### src/rtl/instr_fetch_unit_pkg.sv
// Shared definitions for the instruction fetch unit.
//   - default reset PC, NOP and HALT instruction encodings
//   - instruction memory window, expressed as word indices (byte address >> 2)
//   - fetch FSM state encoding
//   - small PC arithmetic helper
package instr_fetch_unit_pkg;

  localparam logic [31:0] DEF_RESET_PC   = 32'h0000_0000;
  localparam logic [31:0] DEF_HALT_INSTR = 32'hFFFF_FFFF;
  localparam logic [31:0] DEF_NOP_INSTR  = 32'h0000_0000;

  // Legal instruction memory window, inclusive, in words.
  localparam logic [29:0] INSTR_MEM_LO = 30'd0;
  localparam logic [29:0] INSTR_MEM_HI = 30'd1023;

  typedef enum logic [1:0] {
    ST_IDLE   = 2'd0,
    ST_FETCH  = 2'd1,
    ST_HALTED = 2'd2
  } fetch_state_e;

  // Sequential PC step; wraps modulo 2^32 with no carry out.
  function automatic logic [31:0] pcPlus4(input logic [31:0] pc);
    return pc + 32'd4;
  endfunction

endpackage

### src/rtl/instr_fetch_unit_fetch_pc_sel.sv
// Combinational next-PC selection and fetch address check.
// Ports:
//   i_pc          current program counter (byte address)
//   i_redirect    branch/jump taken; highest priority
//   i_redirect_pc redirect target
//   i_hold        keep the current PC (stall or halt capture)
//   o_next_pc     selected next PC: redirect target, current PC, or PC+4
//   o_addr_fault  current PC is misaligned or outside the instruction memory
module fetch_pc_sel
  import instr_fetch_unit_pkg::*;
(
  input  logic [31:0] i_pc,
  input  logic        i_redirect,
  input  logic [31:0] i_redirect_pc,
  input  logic        i_hold,
  output logic [31:0] o_next_pc,
  output logic        o_addr_fault
);

  logic [29:0] w_word_off;
  logic        w_misaligned;
  logic        w_out_of_range;

  // Offsetting by the window base turns the two-sided range test into one
  // unsigned compare: words below the base wrap around to huge offsets.
  assign w_word_off     = i_pc[31:2] - INSTR_MEM_LO;
  assign w_misaligned   = (i_pc[1:0] != 2'b00);
  assign w_out_of_range = (w_word_off > (INSTR_MEM_HI - INSTR_MEM_LO));
  assign o_addr_fault   = w_misaligned | w_out_of_range;

  always_comb begin
    o_next_pc = pcPlus4(i_pc);
    if (i_redirect) begin
      o_next_pc = i_redirect_pc;
    end else if (i_hold) begin
      o_next_pc = i_pc;
    end
  end

endmodule

### src/rtl/instr_fetch_unit.sv
// Instruction fetch unit: owns the PC, addresses the combinational
// instruction memory and fills the IF/ID pipeline register.
// Ports:
//   clk, rst      clock and asynchronous active-high reset
//   pc            byte address to instruction memory
//   instr         word returned by memory for pc
//   stall         hold PC and IF/ID
//   redirect      taken branch/jump, with target redirect_pc
//   if_id_pc      PC of the captured instruction
//   if_id_pc4     if_id_pc + 4
//   if_id_instr   captured instruction word
//   if_id_valid   IF/ID holds a real instruction
//   halted        fetch stopped by a halt word or an address fault
//   fault         sticky address fault flag
module instr_fetch_unit
  import instr_fetch_unit_pkg::*;
#(
  parameter logic [31:0] RESET_PC   = DEF_RESET_PC,
  parameter logic [31:0] HALT_INSTR = DEF_HALT_INSTR,
  parameter logic [31:0] NOP_INSTR  = DEF_NOP_INSTR
) (
  input  logic        clk,
  input  logic        rst,
  output logic [31:0] pc,
  input  logic [31:0] instr,
  input  logic        stall,
  input  logic        redirect,
  input  logic [31:0] redirect_pc,
  output logic [31:0] if_id_pc,
  output logic [31:0] if_id_pc4,
  output logic [31:0] if_id_instr,
  output logic        if_id_valid,
  output logic        halted,
  output logic        fault
);

  fetch_state_e r_state;
  logic [31:0]  r_pc;
  logic [31:0]  r_if_id_pc;
  logic [31:0]  r_if_id_pc4;
  logic [31:0]  r_if_id_instr;
  logic         r_if_id_valid;
  logic         r_halted;
  logic         r_fault;

  fetch_state_e w_next_state;
  logic [31:0]  w_pc_next;
  logic [31:0]  w_if_id_pc_next;
  logic [31:0]  w_if_id_pc4_next;
  logic [31:0]  w_if_id_instr_next;
  logic         w_if_id_valid_next;
  logic         w_halted_next;
  logic         w_fault_next;

  logic         w_is_halt;
  logic         w_hold;
  logic [31:0]  w_sel_pc;
  logic         w_addr_fault;

  // A captured halt word freezes the PC, so it is treated like a stall for
  // the next-PC mux; redirect still overrides it inside the selector.
  assign w_is_halt = (instr == HALT_INSTR);
  assign w_hold    = stall | w_is_halt;

  fetch_pc_sel u_pc_sel (
    .i_pc          (r_pc),
    .i_redirect    (redirect),
    .i_redirect_pc (redirect_pc),
    .i_hold        (w_hold),
    .o_next_pc     (w_sel_pc),
    .o_addr_fault  (w_addr_fault)
  );

  // Next-state and next-register logic. Everything holds by default; only
  // FETCH moves the PC. A bad PC beats redirect and stall because the word
  // on instr cannot be trusted and the fault must be reported regardless.
  always_comb begin
    w_next_state       = r_state;
    w_pc_next          = r_pc;
    w_if_id_pc_next    = r_if_id_pc;
    w_if_id_pc4_next   = r_if_id_pc4;
    w_if_id_instr_next = r_if_id_instr;
    w_if_id_valid_next = r_if_id_valid;
    w_halted_next      = r_halted;
    w_fault_next       = r_fault;

    case (r_state)
      ST_IDLE: begin
        w_next_state = ST_FETCH;
      end

      ST_FETCH: begin
        if (w_addr_fault) begin
          w_fault_next       = 1'b1;
          w_halted_next      = 1'b1;
          w_if_id_valid_next = 1'b0;
          w_next_state       = ST_HALTED;
        end else if (redirect) begin
          w_pc_next          = w_sel_pc;
          w_if_id_instr_next = NOP_INSTR;
          w_if_id_valid_next = 1'b0;
        end else if (!stall) begin
          w_pc_next          = w_sel_pc;
          w_if_id_pc_next    = r_pc;
          w_if_id_pc4_next   = pcPlus4(r_pc);
          w_if_id_instr_next = instr;
          w_if_id_valid_next = 1'b1;
          if (w_is_halt) begin
            w_halted_next = 1'b1;
            w_next_state  = ST_HALTED;
          end
        end
      end

      ST_HALTED: begin
        w_if_id_valid_next = 1'b0;
      end

      default: begin
        w_next_state = ST_IDLE;
      end
    endcase
  end

  // State and pipeline registers, all cleared immediately by rst.
  always_ff @(posedge clk or posedge rst) begin
    if (rst) begin
      r_state       <= ST_IDLE;
      r_pc          <= RESET_PC;
      r_if_id_pc    <= 32'h0;
      r_if_id_pc4   <= 32'h0;
      r_if_id_instr <= NOP_INSTR;
      r_if_id_valid <= 1'b0;
      r_halted      <= 1'b0;
      r_fault       <= 1'b0;
    end else begin
      r_state       <= w_next_state;
      r_pc          <= w_pc_next;
      r_if_id_pc    <= w_if_id_pc_next;
      r_if_id_pc4   <= w_if_id_pc4_next;
      r_if_id_instr <= w_if_id_instr_next;
      r_if_id_valid <= w_if_id_valid_next;
      r_halted      <= w_halted_next;
      r_fault       <= w_fault_next;
    end
  end

  assign pc          = r_pc;
  assign if_id_pc    = r_if_id_pc;
  assign if_id_pc4   = r_if_id_pc4;
  assign if_id_instr = r_if_id_instr;
  assign if_id_valid = r_if_id_valid;
  assign halted      = r_halted;
  assign fault       = r_fault;

endmodule
### config.mk
export PLATFORM = asap7
export DESIGN_NAME = instr_fetch_unit
export DESIGN_NICKNAME = d
export VERILOG_FILES = /design/src/rtl/instr_fetch_unit_pkg.sv /design/src/rtl/instr_fetch_unit_fetch_pc_sel.sv /design/src/rtl/instr_fetch_unit.sv
export SDC_FILE = /design/constraint.sdc
export NUM_CORES = 1
export LEC_CHECK = 0
export CORE_MARGIN = 1
export CORE_UTILIZATION = 37
export CORNER = TC
export CTS_BUF_LIST = BUFx8_ASAP7_75t_R
export DETAILED_ROUTE_END_ITERATION = 8
export DONT_BUFFER_PORTS = 1
export PLACE_DENSITY = 0.58
export SLEW_MARGIN = 40
export SYNTH_ARGS = -nofsm -noshare
export SYNTH_HDL_FRONTEND = slang
export SYNTH_SLANG_ARGS = --single-unit
### constraint.sdc
# times in ps, capacitances in fF
create_clock -name clk -period 950 [get_ports clk]
set_input_delay 285 -clock clk [delete_from_list [all_inputs] [get_ports clk]]
set_output_delay 285 -clock clk [all_outputs]
set_load 1 [all_outputs]
Word level (Yosys, flattened, before mapping). Index checks and enable logic that the tools add are counted.

Register bits: 133. Input bits: 68. Output and inout bits: 131.

Add/sub/neg operators: 1. $lt $le $gt $ge: 1. Equality and inequality tests: 10. Mux-type cells: 19. Bitwise operators: 6. Reductions and logical operators: 10.

Operators by type and width (number): 32-bit two-way mux (6); 32-bit by 3-bit adder with 32-bit output, second input constant (1); 32-bit equality test, second input constant (1); 30-bit by 10-bit > comparator with 1-bit output, second input constant (1); 4-bit AND reduction (3); 3-bit by 2-bit inequality test with 1-bit output, second input constant (3); 2-bit two-way mux (4); 1-bit two-way mux (7); 2-bit by 1-bit inequality test with 1-bit output, second input constant (3); 2-bit case mux with 3 select lines (1); 2-bit nonzero test (3); 4-bit by 3-bit inequality test with 1-bit output, second input constant (1); 1-bit inverter (4); 2-bit AND reduction (2); 3-bit AND reduction (1); 2-bit by 1-bit equality test with 1-bit output, second input constant (1); 2-bit equality test, second input constant (1); 2-bit zero test (1); 1-bit bitwise OR (2); 1-bit case mux with 2 select lines (1).

Depth between registers and ports, before layout. Gate-level depths: netlist (run 1).

Depth in word-level cells: 6. Depth in mapped cells: 8. Gate-level depth less buffers: 5.

Cells and area by module. A second synthesis (run 1) with hierarchy kept.

Cells, all modules: 787. Area, all modules: 110.691 um^2.

By module, submodules not included: instr_fetch_unit (times used 1, cells an instance 619, area each 92.743 um^2, sequential area each 49.659 um^2); fetch_pc_sel (times used 1, cells an instance 168, area each 17.948 um^2, sequential area each 0.000 um^2).

Worst setup path before layout (run 1). No wires, ideal clock.

Path kind: input to register. Start: input port instr[16]. End: register r_halted (netlist: halted). Data arrival time: 461.7 ps. Slack: 469.3 ps. Stages on the path: 6. Path through: AND4x1 AND5x1 AND4x1 BUFx2 AO21x1 AO21x1.

Cells in the longest elaborated chain, start to end: 3.

RTL lines: start: declaration (RTL line instr_fetch_unit.sv:25) `input logic [31:0] instr,`; 32-bit equality test (RTL line instr_fetch_unit.sv:62) `assign w_is_halt = (instr == HALT_INSTR);`; 2-bit nonzero test (no source line); 4-bit AND reduction (no source line); end signal: assignment (RTL line instr_fetch_unit.sv:143) `r_halted <= w_halted_next;`; end: declaration (RTL line instr_fetch_unit.sv:43) `logic r_halted;`.

No other way between the ends. A chain may end at the register's enable or synchronous reset.

Worst setup path in the final report (run 1).
Start: input port redirect. End: register r_if_id_instr[28] (netlist: if_id_instr[28]).

Cells in the longest elaborated chain, start to end: 2.

RTL lines: start: declaration (RTL line instr_fetch_unit.sv:27) `input logic redirect,`; 2-bit by 1-bit inequality test with 1-bit output (no source line); 3-bit AND reduction (no source line); end signal: assignment (RTL line instr_fetch_unit.sv:141) `r_if_id_instr <= w_if_id_instr_next;`; end: declaration (RTL line instr_fetch_unit.sv:41) `logic [31:0] r_if_id_instr;`.

Several ways; a longest one is shown, not always the timed one.

==> results of run 1 <==
-- worst max-delay path by stage --
stage / to / depth (start not counted) / startpoint / slack [ps]
3_3_place_gp: pc[9]$_DFFE_PP0P_ / 5 / redirect / 342
6_report: if_id_instr[28]$_DFFE_PP0P_ / 6 / redirect / 437
3_5_place_dp: if_id_instr[23]$_DFFE_PP0P_ / 6 / redirect / 388
2_1_floorplan: fault$_DFFE_PP0P_ / 1 / rst / 312
5_1_grt: if_id_instr[28]$_DFFE_PP0P_ / 6 / redirect / 440
4_1_cts: if_id_instr[28]$_DFFE_PP0P_ / 6 / redirect / 452
-- Yosys cell counts (6+ instances only) --
| library cell | n | share of area [%] |
|---|---|---|
| DFFASRHQNx1 | 131 | 52 |
| INVx1 | 143 | 6.6 |
| AND4x1 | 20 | 2.1 |
| AND2x2 | 53 | 4.9 |
| OA21x2 | 28 | 3.0 |
| AND3x1 | 6 | 0.55 |
| BUFx3 | 7 | 0.64 |
| OR4x1 | 18 | 1.9 |
| AO22x1 | 7 | 0.97 |
| AO21x2 | 32 | 3.4 |
| NAND2x1 | 27 | 2.5 |
| AO32x1 | 10 | 1.2 |
| NOR2x1 | 47 | 4.3 |
| BUFx2 | 17 | 1.3 |
| AND4x2 | 6 | 0.74 |
| OAI21x1 | 7 | 0.86 |
| AO21x1 | 46 | 4.2 |
| OR5x1 | 8 | 0.98 |
| OR3x1 | 9 | 0.83 |
| BUFx6f | 6 | 0.92 |
-- worst reg2reg max path: stages (launching register included) --
cell and delay, ps:
DFFASRHQNx1 91, OR4x1 81, OR4x1 82, OR4x1 50, OAI21x1 10, AO21x2 27
-- metal layers --
layer  up-vias  wire, um
M1        2272         -
M3         426       940
M5           0       122
M7           -         0
M6           0         0
M4         108       280
M2        3541       821
-- sequential cells by signal (all words and copies together), names as in the netlist --
register / flops
fault: 1
if_id_pc: 32
if_id_valid: 1
if_id_pc4: 30
r_state: 2
pc: 32
halted: 1
if_id_instr: 32
-- cells by family after synthesis --
logic type | count (synthesis) | share of synthesized area, %
simple gates | 213 | 21.4
other cells | 1 | 0.0460
flops | 131 | 52.2
compound gates | 140 | 15.2
xor+xnor | 3 | 0.521
buf+inv | 178 | 10.7
-- report_power, final --
group          switching, mW  total (mW)  internal [mW]
sequential           0.00845       0.129          0.121
combinational         0.0221      0.0387         0.0166
clock                 0.0677       0.141         0.0733
-- through the flow --
stage	worst slack, ps	area, um^2
finish	437	107
global placement	342	101
floorplan	312	101
global route	440	107
detailed placement	388	102
CTS	452	106
-- final cells by class --
cell class / count / area (um^2)
Fill cell: 1339 / 148
Sequential cell: 131 / 49.7
Multi-Input combinational cell: 356 / 35.3
Inverter: 143 / 6.30
Tie cell: 131 / 5.73
Tap cell: 118 / 3.44
Clock buffer: 19 / 3.32
Timing Repair Buffer: 10 / 2.07
Clock inverter: 13 / 1.24
==> reports/results.txt, run 1 <==
status -> finished, final reports clean
register area share after synthesis -> 52.2%
Pleak -> 70.4 nW
TNS Setup -> 0 ps
full die area -> 325 um^2
global-route wire length before repair -> 3210 um
yosys warns -> 1
Buf/Inv on CP -> 2
WL final -> 2160 um
CP Max Fanout -> 49
clock-pin slew on the worst setup and hold paths -> 15 ps
WHS Endpoint -> fault$_DFFE_PP0P_
Critical Path AT -> 566 ps
Pwr Total -> 309 uW
FF-to-FF End -> pc[13]$_DFFE_PP0P_
Slew Limit Fails -> 0
Core Region -> 255 um^2
Buffers on Ports -> 0
Post-Syn Area -> 95.2 um^2
worst-path cell chain -> INVx1 -> NAND2x1 -> AND4x2 -> BUFx12 -> NOR2x1 -> AO21x2
Post-DRT Antenna Nets -> 0
H-tree depth -> 4
ANT cells -> 0
CTS root buf -> BUFx8
Detailed Place HPWL -> 1600 um
Iter 0 DRT Violations -> 97
RSZ-0062 raised after global routing -> false
Synth Register Bits -> 131
clk buf depth -> 2
final period utilization -> 54.0%
flop2flop setup slack -> 590 ps
Ports -> 199
DR vias -> 6347
routability cong. -> 0.546
clock sink count -> 131
CP max stage delay -> 71 ps
WL per Instance -> 2.35 um
highest-count cells in the layout ignoring fill and taps -> 144 x INVx1, 131 x DFFASRHQNx1, 131 x TIEHIx1
CP top delay family -> simple AND/OR/NAND/NOR gates
max_slew headroom -> 47.4%
Syn Area/Cell -> 0.143 um^2
Synth Flop Type -> DFFASRHQNx1
Die Y -> 18.0 um
Remaining DRCs -> 0
Final Hold Vio Count -> 0
Peak VDD IR -> 0.931 mV
Setup crit end kind -> flop
synthesis-to-layout area growth -> 12.5%
Nets -> 858
HP Class -> flop to flop
num rows -> 59
Worst R2R Path Depth -> 5
Mapped Cells -> 666
total CTS buffers -> 17
post-CTS sizing -> 0
Inst Count DP -> 886
Clock Latency Late Sink -> 63 ps
Power Density -> 2890 nW/um^2
startpoint types -> input port
Hold Crit Start -> fault$_DFFE_PP0P_
postcts setup bufs -> 0
GRT busiest layer -> M2
final setup violation count -> 0
Post-Layout Cell Count -> 921
maxcap violations -> 0
Via-to-Cell Ratio -> 6.89
fraction of layout instances using a drive strength above 1 -> 22.3%
Final min period -> 513 ps
vias in the first global route -> 5801
Worst Tran Pin Value -> 168 ps
Pre-antenna DRT Iters -> 4
FF-to-FF Start -> pc[2]$_DFFE_PP0P_
Async SR Flop Fraction -> 100%
GRT M2 Usage -> 17.9%
CP max stage cell -> AND4x2
Initial Util -> 37.4%
Post-CTS Hold Buffers -> 0
Highest Clock Rate -> 1950 MHz
Overflow after GRT -> 0
Final Util -> 42.1%
Final Skew -> 5.05 ps
M4 usage -> 4.05%
hold-critical path depth -> 1
CP Class -> input port to flop
largest net degree at the start of global routing -> 73
Cell variety after synth -> 38
M3 usage -> 14.5%
WHS -> 56.3 ps
commonest non-fill, non-tap cell in the layout -> INVx1
GRT Util Overall -> 7.89%
die width -> 18.0 um
Worst EP required -> 1003 ps
CTS tree -> done
(Power assumes the default switching activity.)
==> run 2, diff against run 1 <==
==> constraint.sdc (replaced) <==
# times in ps, capacitances in fF
create_clock -name clk -period 510 [get_ports clk]
set_input_delay 153 -clock clk [delete_from_list [all_inputs] [get_ports clk]]
set_output_delay 153 -clock clk [all_outputs]
set_load 1 [all_outputs]
==> reports/results.txt, run 2 (synthesis gave the netlist of run 1 again) <==
startpoint types -> flop
Peak VDD IR -> 1.65 mV (+78%)
Worst Tran Pin Value -> 150 ps (-18.3 ps)
synthesis-to-layout area growth -> 13.2%
Nets -> 856 (-0.23%)
commonest non-fill, non-tap cell in the layout -> INVx1
Die Y -> 18.0 um (unchanged)
maxcap violations -> 0 (unchanged)
Worst EP required -> 555 ps (-448 ps)
Initial Util -> 37.4% (unchanged)
setup slack at placement -> 132 ps (-256 ps)
Post-DRT Antenna Nets -> 0 (unchanged)
fraction of layout instances using a drive strength above 1 -> 22.3% (+0.056 points)
Iter 0 DRT Violations -> 145 (+49%)
Overflow after GRT -> 0 (unchanged)
Slew Limit Fails -> 0 (unchanged)
TNS Setup -> 0 ps (unchanged)
CP Max Fanout -> 11 (-78%)
GRT Util Overall -> 8.01% (+0.12 points)
Via-to-Cell Ratio -> 6.84 (-0.68%)
clk buf depth -> 2 (unchanged)
Power Density -> 5530 nW/um^2 (+92%)
HP Class -> flop to flop
Detailed Place HPWL -> 1580 um (-1.2%)
status -> finished, final reports clean
Core Region -> 255 um^2 (unchanged)
Critical Path AT -> 402 ps (-164 ps)
Final Worst Setup Slack -> 154 ps (-284 ps)
Setup crit end kind -> flop
Highest Clock Rate -> 2810 MHz
Pre-antenna DRT Iters -> 4 (unchanged)
total CTS buffers -> 17 (unchanged)
postcts setup bufs -> 0 (unchanged)
Remaining DRCs -> 0 (unchanged)
die width -> 18.0 um (unchanged)
clock-pin slew on the worst setup and hold paths -> 18 ps (+2 ps)
RSZ-0062 raised after global routing -> false
final period utilization -> 69.9%
Final Skew -> 7.99 ps (+2.93 ps)
Final min period -> 356 ps
max_slew headroom -> 53.1% (+5.7 points)
Buffers on Ports -> 0 (unchanged)
Clock Latency Late Sink -> 68 ps (+4 ps)
H-tree depth -> 4 (unchanged)
routability cong. -> 0.536 (-1.9%)
Post-CTS Hold Buffers -> 0 (unchanged)
CTS tree -> done
clock sink count -> 131 (unchanged)
num rows -> 59 (unchanged)
CTS root buf -> BUFx8
post-CTS sizing -> 0 (unchanged)
full die area -> 325 um^2 (unchanged)
CP Class -> flop to flop
WL final -> 2170 um (+0.46%)
vias in the first global route -> 5831 (+0.52%)
ANT cells -> 0 (unchanged)
DR vias -> 6290 (-0.90%)
Ports -> 199 (unchanged)
highest-count cells in the layout ignoring fill and taps -> 142 x INVx1, 131 x DFFASRHQNx1, 131 x TIEHIx1
Final Hold Vio Count -> 0 (unchanged)
final setup violation count -> 0 (unchanged)
largest net degree at the start of global routing -> 76 (+4.1%)
WL per Instance -> 2.36 um (+0.68%)
Pleak -> 68.2 nW (-3.1%)
global-route wire length before repair -> 3250 um (+1.2%)
[run 2: cell count changes in the layout (fill, tap and decap cells not counted), moves of 2 or more]
cell          change
CKINVDCx6p67      +2
BUFx6f            +2
BUFx8             -2
INVx3             -2
CKINVDCx5p33      +3
INVx8             +2
INVx1             -2
INVx2             -2
[run 2: report_power, final]
group / internal [mW] / total (mW) / leakage (nW) / switching [mW]
logic: 0.0312 / 0.0726 / 40.8 / 0.0413
registers: 0.225 / 0.241 / 21.2 / 0.0156
clock network: 0.133 / 0.283 / 6.21 / 0.150
[run 2: final cells by class]
| class | count | area (um^2) |
|---|---|---|
| Clock buffer | 17 | 2.97 |
| Clock inverter | 15 | 2.95 |
| Fill cell | 1341 | 147 |
| Inverter | 143 | 6.30 |
| Multi-Input combinational cell | 356 | 35.3 |
| Sequential cell | 131 | 49.7 |
| Tap cell | 118 | 3.44 |
| Tie cell | 131 | 5.73 |
| Timing Repair Buffer | 8 | 1.34 |
[run 2: per-stage QoR]
step / power [mW] / instances / area, um^2 / hold slack (ps) / utilization (%)
after floorplan: 0.311 / 796 / 101 / 53.8 / -
after global placement: 0.317 / 885 / 101 / 58.0 / 39.7
after detailed placement: 0.317 / 885 / 101 / 57.7 / 39.7
after CTS: 0.600 / 917 / 107 / 57.2 / 42.1
after global routing: 0.616 / 919 / 108 / 59.8 / 42.3
final: 0.596 / 919 / 108 / 57.1 / 42.3
[run 2: worst max-delay path, stage by stage, from the launching register on]
cell and delay [ps]:
DFFASRHQNx1 92, OR4x1 81, OR4x1 78, OR4x1 50, OAI21x1 10, AO21x2 23
[run 2: path summary, 6_finish.rpt]
check                                              to              start  cells past startpoint  slack, ps
min                                 fault$_DFFE_PP0P_  fault$_DFFE_PP0P_                      1         57
max in group asynchronous     if_id_pc[3]$_DFFE_PP0P_                rst                      3        331
max reg2reg                        pc[15]$_DFFE_PP0P_  pc[2]$_DFFE_PP0P_                      5        154
max                                pc[15]$_DFFE_PP0P_  pc[2]$_DFFE_PP0P_                      5        154
min reg2reg                         fault$_DFFE_PP0P_  fault$_DFFE_PP0P_                      1         57
min in group asynchronous  if_id_instr[3]$_DFFE_PP0P_                rst                      1         69
[run 2: metal layers]
| layer | GRT usage, % | vias up | routed length [um] |
|---|---|---|---|
| M1 | - | 2267 | - |
| M2 | 18.0 | 3469 | 823 |
| M3 | 14.6 | 435 | 934 |
| M4 | 4.42 | 117 | 280 |
| M5 | 2.81 | 2 | 134 |
| M6 | 0 | 0 | 0 |
| M7 | 0 | - | 0 |
==> run 3, diff against run 2 <==
--- a/config.mk
+++ b/config.mk
@@ -5,6 +5,7 @@
 export SDC_FILE = /design/constraint.sdc
 export NUM_CORES = 1
 export LEC_CHECK = 0
+export ABC_AREA = 1
 export CORE_MARGIN = 1
 export CORE_UTILIZATION = 37
 export CORNER = TC
==> constraint.sdc (replaced) <==
# times in ps, capacitances in fF
create_clock -name clk -period 370 [get_ports clk]
set_input_delay 111 -clock clk [delete_from_list [all_inputs] [get_ports clk]]
set_output_delay 111 -clock clk [all_outputs]
set_load 1 [all_outputs]
==> reports/results.txt, run 3 <==
Detailed Place HPWL -> 1740 um (+10%)
CP Max Fanout -> 39 (+28)
DR vias -> 6553 (+4.2%)
WL M3 -> 1040 um (+12%)
Setup crit end kind -> flop
Post-DRT Antenna Nets -> 0 (unchanged)
Final Skew -> 5.90 ps (-2.09 ps)
Ports -> 199 (unchanged)
full die area -> 361 um^2 (+11%)
Peak VDD IR -> 2.04 mV (+23%)
CP top delay family -> simple AND/OR/NAND/NOR gates
worst-path cell chain -> NAND2x1 -> NOR2x1 -> NAND2x2 -> NOR3x2 -> AND2x4 -> NAND2x2 -> BUFx10 -> AND2x2
area leader, netlist -> DFFASRHQNx1
Buf/Inv on CP -> 1 (+1)
Post-Syn Area -> 107 um^2 (+12%)
postcts setup bufs -> 0 (unchanged)
max_slew headroom -> 65.1% (+12 points)
routability cong. -> 0.527 (-1.5%)
CP max stage cell -> DFFASRHQNx1
Power Density -> 5910 nW/um^2 (+6.8%)
synthesis-to-layout area growth -> 12.2%
WL per Instance -> 2.16 um (-8.8%)
Final Hold Vio Count -> 0 (unchanged)
M4 usage -> 3.99% (-0.43 points)
Comb power frac -> 7.0% (-5.2 points)
ANT cells -> 0 (unchanged)
Core Region -> 284 um^2 (+11%)
WL final -> 2270 um (+4.6%)
Post-Layout Cell Count -> 1054 (+15%)
routed length on M2 -> 869 um (+5.6%)
fraction of layout instances using a drive strength above 1 -> 18.8% (-3.5 points)
Remaining DRCs -> 0 (unchanged)
Clock Latency Late Sink -> 65 ps (-3 ps)
FF-to-FF End -> if_id_pc[25]$_DFFE_PP0P_
Nets -> 985 (+15%)
Synth Register Bits -> 131 (unchanged)
Pleak -> 89.0 nW (+31%)
global-route wire length before repair -> 3460 um (+6.5%)
Initial Util -> 37.7% (+0.34 points)
CTS root buf -> BUFx8
most numerous cell in the Yosys netlist -> INVx1
die width -> 19.0 um (+5.4%)
CP max stage delay -> 77 ps (-14 ps)
Worst Tran Pin Value -> 112 ps (-38.3 ps)
TNS Setup -> 0 ps (unchanged)
H-tree depth -> 4 (unchanged)
combinational family with the most area after synthesis -> simple AND/OR/NAND/NOR gates
Overflow after GRT -> 0 (unchanged)
Levels on crit path -> 8 (+3)
fraction of synthesized cell area in xor and xnor cells -> 3.00% (+2.5 points)
vias in the first global route -> 6124 (+5.0%)
Synth Flop Type -> DFFASRHQNx1
Worst EP required -> 415 ps (-140 ps)
HP Class -> input port to async pin
Buffers on Ports -> 0 (unchanged)
Simple-Gate Fraction of Synth Area -> 25.1% (+3.7 points)
RSZ-0062 raised after global routing -> false
CP most frequent cell -> NAND2x2
largest net degree at the start of global routing -> 54 (-29%)
status -> finished, final reports clean
GRT M2 Usage -> 16.8% (-1.2 points)
setup slack at placement -> 39.9 ps (-92.1 ps)
Final min period -> 343 ps (-13.3 ps)
top-area cell type share of the netlist area -> 46.4% (-5.8 points)
synth top area cells -> DFFASRHQNx1 46%, NAND2x1 7.4%, INVx1 6.9%
final setup violation count -> 0 (unchanged)
startpoint types -> flop
M3 usage -> 14.8% (+0.21 points)
area post-placement -> 115 um^2 (+14%)
CP Class -> flop to flop
maxcap violations -> 0 (unchanged)
area of the multi-input gates -> 45.1 um^2 (+28%)
Syn Area/Cell -> 0.137 um^2 (-4.0%)
Finished Cell Area -> 120 um^2 (+12%)
clock-pin slew on the worst setup and hold paths -> 19 ps (about the same)
clock sink count -> 131 (unchanged)
Sw Ratio -> 33.2% (-1.5 points)
Highest Clock Rate -> 2910 MHz (+3.9%)
CP Launch Point -> pc[26]$_DFFE_PP0P_
Die Y -> 19.0 um (+5.4%)
register area -> 49.7 um^2 (unchanged)
yosys warns -> 1 (unchanged)
commonest non-fill, non-tap cell in the layout -> INVx1
clock network fraction of design power -> 53.0% (+5.5 points)
final period utilization -> 92.7% (+23 points)
routed length on M4 -> 250 um (-11%)
power share of the sequential group -> 40.0% (-0.4 points)
compound-cell area share of the yosys netlist -> 14.0% (-1.2 points)
total CTS buffers -> 17 (unchanged)
Worst R2R Path Depth -> 8 (+3)
WHS -> 41.9 ps (-15.2 ps)
Via-to-Cell Ratio -> 6.22 (-9.2%)
register area share after synthesis -> 46.4% (-5.8 points)
internal power -> 474 uW (+22%)
Commonest cells post-synth -> 168 x INVx1, 131 x DFFASRHQNx1, 91 x NAND2x1, 74 x NOR2x1, 65 x AND2x2
P_sw -> 236 uW (+14%)
Cell variety after synth -> 29 (-24%)
flop2flop setup slack -> 27 ps (-127 ps)
Critical Path AT -> 388 ps (-14 ps)
Fill cells -> 1492 (+11%)
FF-to-FF Start -> pc[26]$_DFFE_PP0P_
clk buf depth -> 2 (unchanged)
Iter 0 DRT Violations -> 209 (+44%)
highest-count cells in the layout ignoring fill and taps -> 168 x INVx1, 131 x DFFASRHQNx1, 131 x TIEHIx1
Post-CTS Hold Buffers -> 0 (unchanged)
Inst Count DP -> 1022 (+15%)
adder-cell share of the synthesized area -> 0% (unchanged)
GRT busiest layer -> M2
post-CTS sizing -> 0 (unchanged)
Mapped Cells -> 780 (+17%)
Critical Path Sink -> if_id_pc[25]$_DFFE_PP0P_
CTS tree -> done
Pre-antenna DRT Iters -> 4 (unchanged)
GRT Util Overall -> 7.67% (-0.35 points)
Final Worst Setup Slack -> 26.9 ps (-127 ps)
Async SR Flop Fraction -> 100% (unchanged)
Slew Limit Fails -> 0 (unchanged)
num rows -> 62 (+5.1%)
-- run 3: cell count changes in the layout (fill, tap and decap cells not counted), moves of 20 or more --
cell and change:
AO21x2 -31, INVx1 +26, NAND2x1 +64, NOR2x1 +27
OA21x2 -21, OAI21x1 +28, OAI22x1 +32, XOR2x2 +20
-- run 3: layout make-up --
cell class	instances	share of cell area, %
sequential	131	41.3
multi-input combinational	432	37.6
clock inverter	15	1.78
tap	124	3.01
clock buffer	17	2.48
tie	131	4.77
timing repair buffer	29	2.55
inverter	175	6.49
-- run 3: power groups by stage --
stage / combinational (mW) / sequential, mW / clock [mW]
after global placement: 0.0499 / 0.291 / 0
after detailed placement: 0.0501 / 0.291 / 0
final: 0.0499 / 0.284 / 0.376
after floorplan: 0.0461 / 0.291 / 0
after CTS: 0.0502 / 0.284 / 0.383
after global routing: 0.0540 / 0.284 / 0.397
-- run 3: per-layer routing --
layer | up-vias | part of all wire, %
M1 | 2478 | -
M2 | 3593 | 38
M3 | 361 | 46
M4 | 117 | 11
M5 | 2 | 4.8
M6 | 2 | 0
M7 | - | 0
-- run 3: metrics by stage --
step	util, %	power [mW]
floorplan	-	0.337
global placement	40.5	0.341
detailed placement	40.5	0.341
CTS	42.3	0.717
global route	42.3	0.735
finish	42.3	0.709
-- run 3: how the worst min path moves through the flow --
stage,startpoint,endpoint,slack (ps)
final,rst,if_id_pc[23]$_DFFE_PP0P_,42
after global routing,rst,if_id_pc[23]$_DFFE_PP0P_,43
after CTS,rst,if_id_pc[23]$_DFFE_PP0P_,44
after detailed placement,if_id_instr[24]$_DFFE_PP0P_,if_id_instr[24]$_DFFE_PP0P_,56
after global placement,if_id_instr[28]$_DFFE_PP0P_,if_id_instr[28]$_DFFE_PP0P_,55
after floorplan,halted$_DFFE_PP0P_,halted$_DFFE_PP0P_,54
-- run 3: cells by family (layout without fill, tap and decap cells) --
kind of cell              count (synthesis)  after routing
AOI/OAI and AO/OA                       131            131
xor gates and xnor gates                 20             20
buffers and inverters                   216            236
DFF                                     131            131
other                                     1            131
and+or+nand+nor                         281            281
